## config.mk

```make
export PLATFORM = ihp-sg13g2
export DESIGN_NAME = pc_vector_sequencer
export DESIGN_NICKNAME = d
export VERILOG_FILES = /design/src/rtl/pc_vector_sequencer.sv
export SDC_FILE = /design/constraint.sdc
export NUM_CORES = 1
export LEC_CHECK = 0
export BUFFER_PORTS_ARGS = -buffer_cell sg13g2_buf_2
export CELL_PAD_IN_SITES_DETAIL_PLACEMENT = 2
export CELL_PAD_IN_SITES_GLOBAL_PLACEMENT = 2
export CORE_UTILIZATION = 36
export DETAILED_ROUTE_END_ITERATION = 10
export GPL_ROUTABILITY_DRIVEN = 1
export HOLD_SLACK_MARGIN = 0.08
export PLACE_DENSITY = 0.81
export REMOVE_ABC_BUFFERS = 1
export SYNTH_ARGS = -nofsm -noshare
export SYNTH_HDL_FRONTEND = slang
export SYNTH_SLANG_ARGS = --single-unit
export TNS_END_PERCENT = 100
```

## constraint.sdc

```tcl
create_clock -name sys_clock -period 1.8 [get_ports sys_clock]
set_input_delay 0.09 -clock sys_clock [delete_from_list [all_inputs] [get_ports sys_clock]]
set_output_delay 0.09 -clock sys_clock [all_outputs]
set_load 0.05 [all_outputs]
```

## src/rtl/pc_vector_sequencer.sv

```systemverilog
// Fetches the RESET/NMI/IRQ/BRK vector (low byte, then high byte) and loads it into the PC.
// A request seen in IDLE loads the PC on the 4th ph2 step; rdy=0 freezes every step and holds all outputs.
module pc_vector_sequencer #(
    parameter logic [15:0] VEC_NMI = 16'hFFFA,
    parameter logic [15:0] VEC_RST = 16'hFFFC,
    parameter logic [15:0] VEC_IRQ = 16'hFFFE
) (
    input  logic        sys_clock,
    input  logic        rst,
    input  logic        clk_ph2,
    input  logic        rdy,
    input  logic        nmi_n,
    input  logic        irq_n,
    input  logic        i_flag,
    input  logic        brk_req,
    input  logic [7:0]  data_in,
    output logic [15:0] vec_addr,
    output logic        vec_rd,
    output logic [7:0]  adl_out,
    output logic [7:0]  adh_out,
    output logic        adl_load_en,
    output logic        adh_load_en,
    output logic        pc_inc_en,
    output logic        busy,
    output logic        seq_done,
    output logic [1:0]  src
);

    typedef enum logic [2:0] {
        ST_START,
        ST_IDLE,
        ST_FETCH_LO,
        ST_FETCH_HI,
        ST_LOAD
    } state_t;

    localparam logic [1:0] SRC_RST = 2'd0;
    localparam logic [1:0] SRC_NMI = 2'd1;
    localparam logic [1:0] SRC_IRQ = 2'd2;
    localparam logic [1:0] SRC_BRK = 2'd3;

    state_t      r_state;
    logic        r_nmi_prev;
    logic        r_nmi_pend;
    logic [7:0]  r_lo;
    logic [7:0]  r_hi;
    logic [1:0]  r_src;
    logic [15:0] r_vec_addr;
    logic        r_vec_rd;
    logic [7:0]  r_adl_out;
    logic [7:0]  r_adh_out;
    logic        r_adl_load_en;
    logic        r_adh_load_en;
    logic        r_pc_inc_en;
    logic        r_busy;
    logic        r_seq_done;

    logic        w_step;
    logic        w_nmi_edge;
    logic        w_irq_req;
    logic        w_req;
    logic [1:0]  w_req_src;

    function automatic logic [15:0] vec_of(input logic [1:0] s);
        case (s)
            SRC_RST: vec_of = VEC_RST;
            SRC_NMI: vec_of = VEC_NMI;
            default: vec_of = VEC_IRQ;
        endcase
    endfunction

    assign w_step     = clk_ph2 & rdy;
    assign w_nmi_edge = r_nmi_prev & ~nmi_n;
    assign w_irq_req  = ~irq_n & ~i_flag;

    always_comb begin
        w_req     = 1'b1;
        w_req_src = SRC_IRQ;
        if (r_nmi_pend) begin
            w_req_src = SRC_NMI;
        end else if (brk_req) begin
            w_req_src = SRC_BRK;
        end else if (w_irq_req) begin
            w_req_src = SRC_IRQ;
        end else begin
            w_req = 1'b0;
        end
    end

    // NMI edge capture runs every sys_clock, independent of ph2/rdy; a new edge beats the service clear.
    always_ff @(posedge sys_clock) begin
        r_nmi_prev <= nmi_n;
        if (!rst) begin
            r_nmi_pend <= 1'b0;
        end else if (w_nmi_edge) begin
            r_nmi_pend <= 1'b1;
        end else if (w_step && (r_state == ST_IDLE) && r_nmi_pend) begin
            r_nmi_pend <= 1'b0;
        end
    end

    always_ff @(posedge sys_clock) begin
        if (!rst) begin
            r_state       <= ST_START;
            r_lo          <= 8'h00;
            r_hi          <= 8'h00;
            r_src         <= SRC_RST;
            r_vec_addr    <= 16'h0000;
            r_vec_rd      <= 1'b0;
            r_adl_out     <= 8'h00;
            r_adh_out     <= 8'h00;
            r_adl_load_en <= 1'b0;
            r_adh_load_en <= 1'b0;
            r_pc_inc_en   <= 1'b0;
            r_busy        <= 1'b1;
            r_seq_done    <= 1'b0;
        end else if (w_step) begin
            r_seq_done    <= 1'b0;
            r_vec_rd      <= 1'b0;
            r_adl_load_en <= 1'b0;
            r_adh_load_en <= 1'b0;
            case (r_state)
                ST_START: begin
                    r_state     <= ST_FETCH_LO;
                    r_src       <= SRC_RST;
                    r_vec_addr  <= VEC_RST;
                    r_vec_rd    <= 1'b1;
                    r_busy      <= 1'b1;
                    r_pc_inc_en <= 1'b0;
                end
                ST_IDLE: begin
                    if (w_req) begin
                        r_state     <= ST_FETCH_LO;
                        r_src       <= w_req_src;
                        r_vec_addr  <= vec_of(w_req_src);
                        r_vec_rd    <= 1'b1;
                        r_busy      <= 1'b1;
                        r_pc_inc_en <= 1'b0;
                    end
                end
                ST_FETCH_LO: begin
                    r_lo       <= data_in;
                    r_state    <= ST_FETCH_HI;
                    r_vec_addr <= vec_of(r_src) + 16'd1;
                    r_vec_rd   <= 1'b1;
                end
                ST_FETCH_HI: begin
                    // The high byte goes straight to ADH so LOAD presents both bytes at once.
                    r_hi          <= data_in;
                    r_state       <= ST_LOAD;
                    r_adl_out     <= r_lo;
                    r_adh_out     <= data_in;
                    r_adl_load_en <= 1'b1;
                    r_adh_load_en <= 1'b1;
                end
                ST_LOAD: begin
                    r_state     <= ST_IDLE;
                    r_seq_done  <= 1'b1;
                    r_busy      <= 1'b0;
                    r_pc_inc_en <= 1'b1;
                end
                default: begin
                    r_state     <= ST_START;
                    r_busy      <= 1'b1;
                    r_pc_inc_en <= 1'b0;
                end
            endcase
        end
    end

    assign vec_addr    = r_vec_addr;
    assign vec_rd      = r_vec_rd;
    assign adl_out     = r_adl_out;
    assign adh_out     = r_adh_out;
    assign adl_load_en = r_adl_load_en;
    assign adh_load_en = r_adh_load_en;
    assign pc_inc_en   = r_pc_inc_en;
    assign busy        = r_busy;
    assign seq_done    = r_seq_done;
    assign src         = r_src;

endmodule

```

==> Word-level counts from Yosys, hierarchy flattened <==
Cells that the tools add are included.
W data, S select, Z words.
{ "totals": {"ff_bits": 52, "wordCells": 70, "output_inout_bits": 40} }
{ "op_classes": {"n_reduce_logical": 16, "n_bitwise": 7, "n_mux": 26, "n_eq_ne": 7, "add_sub_neg": 1} }
{ "ops": {"columns": ["op", "count"], "rows": [
  ["$mux W16", 4],
  ["$pmux W16 S3", 1],
  ["$add A16 B1 Y16 const B", 1],
  ["$pmux W3 S5", 1],
  ["$pmux W3 S2", 2],
  ["$mux W1", 11],
  ["$reduce_and A3 Y1", 3],
  ["$eq A3 B2 Y1 const B", 2],
  ["$pmux W1 S3", 2],
  ["$reduce_and A2 Y1", 3],
  ["$eq A2 B1 Y1 const B", 2],
  ["$logic_not A2 Y1", 2],
  ["$mux W2", 2],
  ["$not A1 Y1", 4],
  ["$pmux W2 S2", 1],
  ["$reduce_bool A2 Y1", 2],
  ["$reduce_or A2 Y1", 2],
  ["$and A1 B1 Y1", 3],
  ["$eq A3 B1 Y1 const B", 1],
  ["$eq A3 B3 Y1 const B", 1],
  ["$logic_not A3 Y1", 1],
  ["$mux W3", 1],
  ["$reduce_bool A3 Y1", 1],
  ["$logic_and A1 B1 Y1", 2],
  ["other kinds (2)", 2]
]} }

==> Longest topological paths before layout <==
Gate-level depths: netlist of the first run.
{ "depth": {"ltp_word": 7, "ltp_mapped": 7} }

==> Worst setup path before layout of the first run <==
Ideal clock, no wire load.
{ "synth_timing": {"kind": "register to register", "from": "register r_state[1]", "to": "register r_adh_out[6] (netlist: adh_out[6])", "slack_ns": 0.813, "arrival_ns": 0.870, "n_path_buf": 2, "stages_incl_launch_ff": 7, "period_less_slack_ns": 0.987, "setup_time_ns": 0.117, "path_cell_list": "dfrbpq_1 > nor2b_2 > nand4_1 > buf_4 > buf_8 > mux2_1 > and2_1"} }
{ "synth_via": {"elab_chain_cells": 2} }
{ "synth_lines": {"columns": ["item", "line_no", "source"], "rows": [
  ["start: declaration", "42", "state_t r_state;"],
  ["start signal: assignment", "104", "r_state <= ST_START;"],
  ["start signal: assignment", "124", "r_state <= ST_FETCH_LO;"],
  ["start signal: assignment", "133", "r_state <= ST_FETCH_LO;"],
  ["$eq A3 B2 Y1", null, null],
  ["$reduce_and A2 Y1 (no source line)", null, null],
  ["end signal: assignment", "152", "r_adh_out <= data_in;"],
  ["end: declaration", "51", "logic [7:0] r_adh_out;"]
]} }
Every way passes these cells.
A chain may end at the register's enable or synchronous reset.

==> Worst setup path in the final report of the first run <==
Same ends and word-level chain as after synthesis.

==> reports/qor.yml, run 1 <==
setup_path:
  start_kind: "register"
  cp_cell_sequence: "nor2b_2, nand4_1, buf_4, mux2_1, and2_1"
  crit_fanout: 8
  reg2regPathDepth: 5
  r2r-end: "adh_out[6]"
  timing.rr.start: "r_state[1]"
  critical_path_depth: 5
  crit_arrival_ns: 1.46
  critPathTopFamily: "simple AND/OR/NAND/NOR gates"
  crit_slowest_cell: "nand4_1"
  max_stage_delay_ns: 0.39
  crit_type: "reg2reg"
  end_kind: "register"
  critPathLaunch: "r_state[1]"
  ff2ff_setup_slack_ns: 0.44
  critPathBufInv: 1
  cp-endpoint: "adh_out[6]"
  cp.required_ns: 1.91
clocking:
  cts_root_buf: "buf_4"
  cts_buffers: 9
  cts_sinks: 40
  cts.reportedPaths.clkPinSlew_ns: 0.04
  ctsHtreeMaxLevel: 3
  cts_max_path_buffers: 2
  clk_latency_ns: 0.23
  cts_tree: "done"
  post_cts_resized: 0
timing:
  finalCriticalPeriod_ns: 1.36
  clock_skew_ns: 0.00869
  hold_violations: 0
  setup_viol: 0
  holdWs_ns: 0.202
  final-max-slew-violation-count: 0
  rsz0062_at_grt: "false"
  worst_pin_slew_ns: 0.436
  finalCritPeriodShare_pct: 75.3
  fanout_violations: 0
  slew_headroom_pct: 82.6
  fmax_ghz: 0.738
floorplan:
  dieArea_sq_mm: 0.0176
  io-pin-count: 56
  start_util_pct: 37.4
  die_h_um: 133
  num_rows: 25
  coreArea_sq_mm: 0.00921
  die_w_um: 133
  tap_cells: 0
hold_path:
  hp-class: "in2reg"
  whs_path_depth: 5
yosys:
  postSynthCellCount: 186
  synth_compound_area_share_pct: 8.59
  synth_comb_area_leader: "simple AND/OR/NAND/NOR gates"
  syn-cell-area_sq_mm: 0.00344
  yosysSeqAreaShare_pct: 56.9
  synthMuxAreaShare_pct: 8.43
  syn_area_per_cell_sq_um: 18.5
  synth_cell_type_count: 25
  synthXorXnorAreaFrac_pct: 0
  ys_ff_latch: 40
  yosys_warnings: 1
  synth-simple-area-share_pct: 18.2
pwr:
  p_clk_share_pct: 21.4
  ir_worst_vdd_uv: 4900
  power_frac_seq_pct: 68.7
  p_leak_nw: 312
  p_sw_w: 0.000328
  p_int_w: 0.00146
  comb_power_share_pct: 9.9
  p_sw_share_pct: 18.3
  power_per_cell_area_mw_per_mm2: 407
finish:
  fin_area_sq_mm: 0.00440
  syn_to_final_growth_pct: 27.7
  drive_gt1_share_pct: 23.4
  n_fill_cell: 612
  layout.nets: 309
  antenna_cells: 0
global_routing:
  grt_max_degree: 9
  gr-total-overflow: 0
  grt_usage_pct: 5.96
  antenna_found_initial: 0
  first_global_vias: 1689
  grt_pass1_wl_um: 11500
route:
  routed.top_layer: "Metal4"
  wl_metal3_um: 2560
  ant_nets: 0
  wl_metal4_um: 32
  wl_per_cell_um: 24.9
  num_vias: 1462
  drt_iter0_markers: 112
  first_pass_iters: 4
  drc: 0
  metal2_length_um: 4640
  wl_um: 7240
  vias_per_cell: 5.02
outcome:
  outcome: "completed"
run:
  max-cap-violations: 0
place:
  placed_cell_area_sq_mm: 0.00410
  dp_hpwl_um: 5320
  place_congestion: 0.496
  io_buffers: 55
==> repair_timing <==
action	CTS	global route
setup endpoints to repair	0	0
setup buffers	0	0
endpoints found under the hold margin	12	0
hold buffers	10	0
==> how the worst min path moves through the flow <==
stage / startpoint / endpoint / slack [ns]
2_1_floorplan: nmi_n / r_nmi_prev / 0.12
3_3_place_gp: nmi_n / r_nmi_prev / 0.19
3_5_place_dp: nmi_n / r_nmi_prev / 0.19
4_1_cts: clk_ph2 / r_state[0] / 0.18
5_1_grt: brk_req / src[0] / 0.19
6_report: clk_ph2 / r_state[0] / 0.20
==> per-layer routing <==
| layer | global-route usage (%) | vias to the layer above |
|---|---|---|
| Metal4 | 0 | 0 |
| Metal2 | 17.2 | 637 |
| Metal3 | 7.79 | 10 |
| Metal5 | 0 | - |
| Metal1 | - | 815 |
==> cell usage after synthesis <==
master / count / area [sq um]
a21o_1: 1 / 12.7
a21oi_1: 21 / 191
a221oi_1: 2 / 29.0
and2_1: 16 / 145
buf_1: 17 / 123
buf_4: 3 / 43.5
buf_8: 3 / 70.8
dfrbpq_1: 40 / 1960
inv_1: 5 / 27.2
mux2_1: 16 / 290
nand2_1: 16 / 116
nand2_2: 1 / 10.9
nand2b_1: 10 / 90.7
nand3_1: 3 / 27.2
nand3b_1: 2 / 25.4
nand4_1: 2 / 21.8
nor2_1: 8 / 58.1
nor2b_1: 1 / 9.07
nor2b_2: 1 / 12.7
nor3_1: 4 / 36.3
nor4_1: 3 / 32.7
nor4_2: 1 / 21.8
o21ai_1: 7 / 63.5
or2_1: 2 / 18.1
tiehi: 1 / 7.26
==> power groups by stage <==
stage               clock network (W)  registers (W)  logic [W]
global placement                    0        0.00124   0.000161
global route                 0.000439        0.00123   0.000192
detailed placement                  0        0.00124   0.000162
floorplan                           0        0.00130  0.0000444
CTS                          0.000396        0.00123   0.000177
finish                       0.000382        0.00123   0.000178
==> stage by stage <==
stage / setup TNS, ns / setup slack, ns / total power [W] / instances / utilization, %
floorplan: -3.72 / -0.558 / 0.00134 / 202 / -
global placement: 0 / 0.477 / 0.00140 / 272 / 44.6
detailed placement: 0 / 0.456 / 0.00141 / 272 / 44.6
CTS: 0 / 0.431 / 0.00180 / 291 / 47.8
global route: 0 / 0.334 / 0.00186 / 291 / 47.8
finish: 0 / 0.444 / 0.00179 / 291 / 47.8
==> worst reg2reg max path: cells and delay by family, from the launching register on <==
kind          cells  stage delay, ns
flops             1            0.24
mux               1            0.15
simple gates      3            0.63
buf+inv           1            0.22
==> sequential cells by signal (all words and copies together), names as in the netlist <==
| register | count |
|---|---|
| seq_done | 1 |
| adh_load_en | 1 |
| adl_out | 8 |
| vec_rd | 1 |
| r_state | 3 |
| r_nmi_prev | 1 |
| r_nmi_pend | 1 |
| busy | 1 |
| r_lo | 8 |
| src | 2 |
| vec_addr | 4 |
| adh_out | 8 |
| pc_inc_en | 1 |
==> cell type report <==
class                   count  area (sq um)  area share (%)
tie cells                  40           290            6.60
clock buffers               9           131            2.97
flip-flops and latches     40          1960            44.6
multi-input cells         117          1210            27.6
repair buffers             80           778            17.7
inverters                   5          27.2           0.619
==> cell families after synthesis <==
group           after synthesis
compound gates               31
buf+inv                      28
flops                        40
mux                          16
other cells                   1
simple gates                 70
==> cell usage in the layout (no fill, tap or decap), drive strengths merged <==
| cell type | n |
|---|---|
| nand4 | 2 |
| inv | 5 |
| a21o | 1 |
| o21ai | 7 |
| a21oi | 21 |
| dlygate4sd3 | 10 |
| or2 | 2 |
| nor4 | 4 |
| nor2b | 2 |
| a221oi | 2 |
| nand3b | 2 |
| dfrbpq | 40 |
| and2 | 16 |
| tiehi | 40 |
| mux2 | 16 |
| nand2 | 17 |
| buf | 79 |
| nor2 | 8 |
| nor3 | 4 |
| nand2b | 10 |
| nand3 | 3 |
(Power assumes the default switching activity.)
==> run 2, diff against run 1 <==
--- a/config.mk
+++ b/config.mk
@@ -5,14 +5,15 @@
 export SDC_FILE = /design/constraint.sdc
 export NUM_CORES = 1
 export LEC_CHECK = 0
+export ABC_AREA = 1
 export BUFFER_PORTS_ARGS = -buffer_cell sg13g2_buf_2
 export CELL_PAD_IN_SITES_DETAIL_PLACEMENT = 2
 export CELL_PAD_IN_SITES_GLOBAL_PLACEMENT = 2
-export CORE_UTILIZATION = 36
+export CORE_UTILIZATION = 33
 export DETAILED_ROUTE_END_ITERATION = 10
 export GPL_ROUTABILITY_DRIVEN = 1
 export HOLD_SLACK_MARGIN = 0.08
-export PLACE_DENSITY = 0.81
+export PLACE_DENSITY = 0.78
 export REMOVE_ABC_BUFFERS = 1
 export SYNTH_ARGS = -nofsm -noshare
 export SYNTH_HDL_FRONTEND = slang
==> constraint.sdc (replaced) <==
create_clock -name sys_clock -period 1.4 [get_ports sys_clock]
set_input_delay 0.07 -clock sys_clock [delete_from_list [all_inputs] [get_ports sys_clock]]
set_output_delay 0.07 -clock sys_clock [all_outputs]
set_load 0.05 [all_outputs]
==> reports/qor.yml, run 2 <==
outcome:
  outcome: "completed"  # unchanged
route:
  metal2_length_um: 4010  # was 4640 um
  wl_metal3_um: 3060  # was 2560 um
  first_pass_iters: 4  # unchanged
  drc: 0  # unchanged
  wl_metal4_um: 7  # was 32 um
  num_vias: 1558  # was 1462
  vias_per_cell: 4.91  # was 5.02
  ant_nets: 0  # unchanged
  drt_iter0_markers: 49  # was 112
  wl_per_cell_um: 22.3  # was 24.9 um
  wl_um: 7080  # was 7240 um
yosys:
  syn-cell-area_sq_mm: 0.00341  # was 0.00344 sq mm
  postSynthCellCount: 213  # was 186
  yosysSeqAreaShare_pct: 57.4  # was 56.9%
  yosys_warnings: 1  # unchanged
  synth_common_cells: "a21oi_1 (40), dfrbpq_1 (40), inv_1 (34)"  # was dfrbpq_1 (40), a21oi_1 (21), buf_1 (17)
  syn_area_per_cell_sq_um: 16.0  # was 18.5 sq um
  yosysTopAreaCell: "dfrbpq_1"  # unchanged
  synth_cell_type_count: 19  # was 25
  yosysTopAreaCellShare_pct: 57.4  # was 56.9%
  yosys-top-cells-area: "dfrbpq_1 (57%), a21oi_1 (11%), o21ai_1 (6.6%), inv_1 (5.4%), nand2_1 (4.0%)"  # was dfrbpq_1 (57%), mux2_1 (8.4%), a21oi_1 (5.5%), and2_1 (4.2%), buf_1 (3.6%)
  synth_ff_type: "dfrbpq_1"  # unchanged
  ys_ff_latch: 40  # unchanged
pwr:
  total_power_w: 0.00227  # was 0.00179 W
  p_int_w: 0.00187  # was 0.00146 W
  comb_power_share_pct: 9.0  # was 9.9%
  p_sw_share_pct: 17.6  # was 18.3%
  p_sw_w: 0.000399  # was 0.000328 W
  p_leak_nw: 358  # was 312 nW
  power_frac_seq_pct: 69.6  # was 68.7%
  p_clk_share_pct: 21.4  # about the same
  power_per_cell_area_mw_per_mm2: 522  # was 407 mW/mm^2
  ir_worst_vdd_uv: 11000  # was 4900 uV
timing:
  worst_pin_slew_ns: 0.329  # was 0.436 ns
  finalCritPeriodShare_pct: 86.7  # was 75.3%
  finalCriticalPeriod_ns: 1.21  # was 1.36 ns
  final-max-slew-violation-count: 0  # unchanged
  clock_skew_ns: 0.00463  # was 0.00869 ns
  fmax_ghz: 0.824  # was 0.738 GHz
  tns_ns: 0  # unchanged
  slew_headroom_pct: 86.9  # was 82.6%
  fanout_violations: 0  # unchanged
  setup_viol: 0  # unchanged
  rsz0062_at_grt: "false"  # unchanged
  hold_violations: 0  # unchanged
  holdWs_ns: 0.113  # was 0.202 ns
floorplan:
  coreArea_sq_mm: 0.00995  # was 0.00921 sq mm
  tap_cells: 0  # unchanged
  io-pin-count: 56  # unchanged
  num_rows: 26  # was 25
  die_w_um: 137  # was 133 um
  start_util_pct: 34.3  # was 37.4%
  die_h_um: 137  # was 133 um
  dieArea_sq_mm: 0.0187  # was 0.0176 sq mm
clocking:
  ctsHtreeMaxLevel: 3  # unchanged
  post_cts_resized: 0  # unchanged
  cts_setup_buffers: 0  # unchanged
  clk_latency_ns: 0.23  # about the same
  cts_root_buf: "buf_4"  # unchanged
  ctsHoldBuffers: 9  # was 10
  cts_max_path_buffers: 2  # unchanged
  cts_buffers: 9  # unchanged
  cts_tree: "done"  # unchanged
  cts_sinks: 40  # unchanged
  cts.reportedPaths.clkPinSlew_ns: 0.04  # about the same
setup_path:
  crit_fanout: 8  # unchanged
  end_kind: "register"  # unchanged
  crit_type: "reg2reg"  # unchanged
  start_kind: "register"  # unchanged
  cp.required_ns: 1.50  # was 1.91 ns
  crit_arrival_ns: 1.32  # was 1.46 ns
finish:
  drive_gt1_share_pct: 24.6  # was 23.4%
  multi_input_area_sq_um: 1000  # was 0.00121 sq mm
  regArea_sq_mm: 0.00196  # unchanged
  layout_commonest_cell: "buf_2"  # unchanged
  layout.nets: 335  # was 309
  fin_area_sq_mm: 0.00435  # was 0.00440 sq mm
  n_fill_cell: 700  # was 612
  layout_common_cells: "buf_2 (59), a21oi_1 (40), dfrbpq_1 (40), tiehi (40), inv_1 (34)"  # was buf_2 (55), dfrbpq_1 (40), tiehi (40)
  antenna_cells: 0  # unchanged
  syn_to_final_growth_pct: 27.4  # was 27.7%
  fin_cells: 317  # was 291
global_routing:
  grt_pass1_wl_um: 11200  # was 11500 um
  antenna_found_initial: 0  # unchanged
  gr-total-overflow: 0  # unchanged
  first_global_vias: 1775  # was 1689
  grt_usage_pct: 5.61  # was 5.96%
  grt_max_degree: 9  # unchanged
hold_path:
  hp-class: "in2reg"  # unchanged
place:
  place_congestion: 0.500  # was 0.496
  placed_cell_area_sq_mm: 0.00407  # was 0.00410 sq mm
  post-place-cells: 299  # was 272
  dp_hpwl_um: 5530  # was 5320 um
  io_buffers: 55  # unchanged
run:
  max-cap-violations: 0  # unchanged
-- run 2: power groups by stage --
stage                     clock [W]  sequential, W  combinational (W)
after floorplan                   0        0.00166          0.0000551
after global routing       0.000562        0.00158           0.000224
after global placement            0        0.00160           0.000184
final                      0.000486        0.00158           0.000203
after detailed placement          0        0.00160           0.000187
after CTS                  0.000507        0.00158           0.000203
-- run 2: stage by stage --
step | setup WS [ns] | utilization [%]
6_report | 0.186 | 43.7
4_1_cts | 0.182 | 43.7
2_1_floorplan | -0.971 | -
3_5_place_dp | 0.199 | 40.9
5_1_grt | 0.0456 | 43.7
3_3_place_gp | 0.279 | 40.9
-- run 2: worst paths after layout --
check	start	end	slack, ns	depth (start not counted)
setup / recovery	r_state[1]	adl_out[7]	0.19	6
hold / removal	rst	vec_addr[0]	0.11	3
setup reg to reg	r_state[1]	adl_out[7]	0.19	6
hold reg to reg	pc_inc_en	pc_inc_en	0.29	2
-- run 2: worst max-delay path: stages (launching register included) --
cell and delay (ns):
dfrbpq_1 0.24, inv_2 0.06, nor2_1 0.10, nand3_1 0.32, buf_2 0.21, o21ai_1 0.11, a21oi_1 0.05
-- run 2: final cells by class --
| type | count | area share, % |
|---|---|---|
| clock buffer | 9 | 3.00 |
| inverter | 37 | 4.92 |
| multi-input combinational | 113 | 23.0 |
| sequential | 40 | 45.1 |
| tie | 40 | 6.68 |
| timing repair buffer | 78 | 17.4 |
-- run 2: layer usage --
metal | up-vias | global-route usage (%) | share of wire (%)
Metal5 | - | 0 | 0
Metal4 | 0 | 0 | 0.099
Metal3 | 4 | 8.20 | 43
Metal2 | 688 | 15.0 | 57
Metal1 | 866 | - | -
-- run 2: cells by family (layout without fill, tap and decap cells) --
kind of cell    after synthesis  count (layout)  synth area share [%]
buf+inv                      59             124                  13.1
simple gates                 48              48                  12.0
flops                        40              40                  57.4
other cells                   1              40                 0.213
compound gates               65              65                  17.3
==> run 3, diff against run 2 <==
--- a/config.mk
+++ b/config.mk
@@ -9,11 +9,10 @@
 export BUFFER_PORTS_ARGS = -buffer_cell sg13g2_buf_2
 export CELL_PAD_IN_SITES_DETAIL_PLACEMENT = 2
 export CELL_PAD_IN_SITES_GLOBAL_PLACEMENT = 2
-export CORE_UTILIZATION = 33
+export CORE_UTILIZATION = 36
 export DETAILED_ROUTE_END_ITERATION = 10
-export GPL_ROUTABILITY_DRIVEN = 1
 export HOLD_SLACK_MARGIN = 0.08
-export PLACE_DENSITY = 0.78
+export PLACE_DENSITY = 0.84
 export REMOVE_ABC_BUFFERS = 1
 export SYNTH_ARGS = -nofsm -noshare
 export SYNTH_HDL_FRONTEND = slang
==> constraint.sdc (replaced) <==
create_clock -name sys_clock -period 1.5 [get_ports sys_clock]
set_input_delay 0.075 -clock sys_clock [delete_from_list [all_inputs] [get_ports sys_clock]]
set_output_delay 0.075 -clock sys_clock [all_outputs]
set_load 0.05 [all_outputs]
==> reports/qor.yml, run 3 (same netlist as run 2, synthesis figures left out) <==
outcome:
  outcome: "completed"  # unchanged
timing:
  tns_ns: 0  # unchanged
  hold_violations: 0  # unchanged
  fin_ws_ns: 0.289  # was 0.186 ns
  setup_viol: 0  # unchanged
  rsz0062_at_grt: "false"  # unchanged
  clock_skew_ns: 0.00304  # was 0.00463 ns
  slew_headroom_pct: 88.7  # was 86.9%
  final-max-slew-violation-count: 0  # unchanged
  finalCriticalPeriod_ns: 1.21  # about the same
  finalCritPeriodShare_pct: 80.8  # was 86.7%
  fanout_violations: 0  # unchanged
  worst_pin_slew_ns: 0.283  # was 0.329 ns
  fmax_ghz: 0.825  # was 0.824 GHz
place:
  io_buffers: 55  # unchanged
  place_ws_ns: 0.299  # was 0.199 ns
  place_congestion: 0.499  # was 0.500
  post-place-cells: 298  # was 299
  dp_hpwl_um: 5570  # was 5530 um
global_routing:
  grt_usage_pct: 6.15  # was 5.61%
  grt_pass1_wl_um: 11800  # was 11200 um
  first_global_vias: 1799  # was 1775
  antenna_found_initial: 0  # unchanged
  grt_max_degree: 9  # unchanged
  gr-total-overflow: 0  # unchanged
clocking:
  cts_tree: "done"  # unchanged
  clk_latency_ns: 0.22  # was 0.23 ns
  cts.reportedPaths.clkPinSlew_ns: 0.04  # about the same
  cts_sinks: 40  # unchanged
  post_cts_resized: 0  # unchanged
  cts_root_buf: "buf_4"  # unchanged
  cts_setup_buffers: 0  # unchanged
  cts_max_path_buffers: 2  # unchanged
  cts_buffers: 9  # unchanged
  ctsHtreeMaxLevel: 3  # unchanged
setup_path:
  ff2ff_setup_slack_ns: 0.29  # was 0.19 ns
  crit_type: "reg2reg"  # unchanged
  crit_arrival_ns: 1.31  # was 1.32 ns
  crit_fanout: 8  # unchanged
  start_kind: "register"  # unchanged
  cp_cell_sequence: "inv_2, nor2_1, nand3_1, buf_1, o21ai_1, a21oi_1"  # was inv_2, nor2_1, nand3_1, buf_2, o21ai_1, a21oi_1
  max_stage_delay_ns: 0.28  # was 0.32 ns
  end_kind: "register"  # unchanged
  cp.required_ns: 1.60  # was 1.50 ns
  crit_slowest_cell: "nand3_1"  # unchanged
run:
  max-cap-violations: 0  # unchanged
floorplan:
  die_w_um: 132  # was 137 um
  coreArea_sq_mm: 0.00916  # was 0.00995 sq mm
  num_rows: 25  # was 26
  tap_cells: 0  # unchanged
  start_util_pct: 37.2  # was 34.3%
  io-pin-count: 56  # unchanged
  die_h_um: 132  # was 137 um
  dieArea_sq_mm: 0.0175  # was 0.0187 sq mm
route:
  first_pass_iters: 4  # unchanged
  drt_iter0_markers: 96  # was 49
  wl_um: 7440  # was 7080 um
  drc: 0  # unchanged
  wl_per_cell_um: 23.5  # was 22.3 um
  vias_per_cell: 5.00  # was 4.91
  ant_nets: 0  # unchanged
  num_vias: 1581  # was 1558
finish:
  layout_commonest_cell: "buf_2"  # unchanged
  fin_cells: 316  # was 317
  postLayoutCoreUtil_pct: 47.3  # was 43.7%
  antenna_cells: 0  # unchanged
  layout.nets: 334  # was 335
  layout_common_cells: "buf_2 (55), a21oi_1 (40), dfrbpq_1 (40), tiehi (40), inv_1 (34)"  # was buf_2 (59), a21oi_1 (40), dfrbpq_1 (40), tiehi (40), inv_1 (34)
  drive_gt1_share_pct: 23.4  # was 24.6%
  syn_to_final_growth_pct: 27.0  # was 27.4%
pwr:
  p_leak_nw: 309  # was 358 nW
  power_per_cell_area_mw_per_mm2: 490  # was 522 mW/mm^2
  ir_worst_vdd_uv: 3210  # was 11000 uV
hold_path:
  hp-class: "in2reg"  # unchanged
==> run 3: cell count changes in the layout (fill, tap and decap cells not counted) <==
cell   change
buf_1      +3
buf_2      -4
==> run 3: report_power, final <==
| part | internal (W) | switching, W | total [W] |
|---|---|---|---|
| logic | 0.0000594 | 0.000130 | 0.000190 |
| clock network | 0.000220 | 0.000240 | 0.000460 |
| registers | 0.00146 | 0.0000103 | 0.00147 |
==> run 3: worst paths after layout <==
check        depth (start not counted)          to        from
max reg2reg                          6  adh_out[5]  r_state[1]
max                                  6  adh_out[5]  r_state[1]
min                                  3  adh_out[7]  data_in[7]
min reg2reg                          2  adl_out[6]  adl_out[6]
==> run 3: metrics by stage <==
stage	power [W]	hold WS, ns	instance area (sq um)
3_5_place_dp	0.00167	0.174	4060
4_1_cts	0.00214	0.0894	4330
6_report	0.00212	0.0985	4330
3_3_place_gp	0.00166	0.174	4060
5_1_grt	0.00220	0.101	4330
2_1_floorplan	0.00160	0.107	3460
==> run 3: worst max-delay path: cells and delay by family (launching register included) <==
family	cells	cell delay [ns]
simple gates	2	0.38
compound gates	2	0.19
flops	1	0.24
buf+inv	2	0.28
==> run 3: metal layers <==
| layer | track usage [%] | share of wire, % | up-vias | routed length (um) |
|---|---|---|---|---|
| Metal1 | - | - | 870 | - |
| Metal2 | 16.5 | 57 | 705 | 4240 |
| Metal3 | 9.01 | 42 | 6 | 3140 |
| Metal4 | 0 | 0.82 | 0 | 61 |
| Metal5 | 0 | 0 | - | 0 |
==> run 3: final cells by class <==
| type | instances | area, sq um |
|---|---|---|
| clock buffer | 9 | 131 |
| fill | 637 | 4830 |
| inverter | 37 | 214 |
| multi-input combinational | 113 | 1000 |
| sequential | 40 | 1960 |
| tie | 40 | 290 |
| timing repair buffer | 77 | 740 |
==> run 3: repair_timing <==
item / CTS / global route
hold endpoints to repair: 18 / 0
hold buffers: 9 / 0
endpoints found under the setup margin: 0 / 0
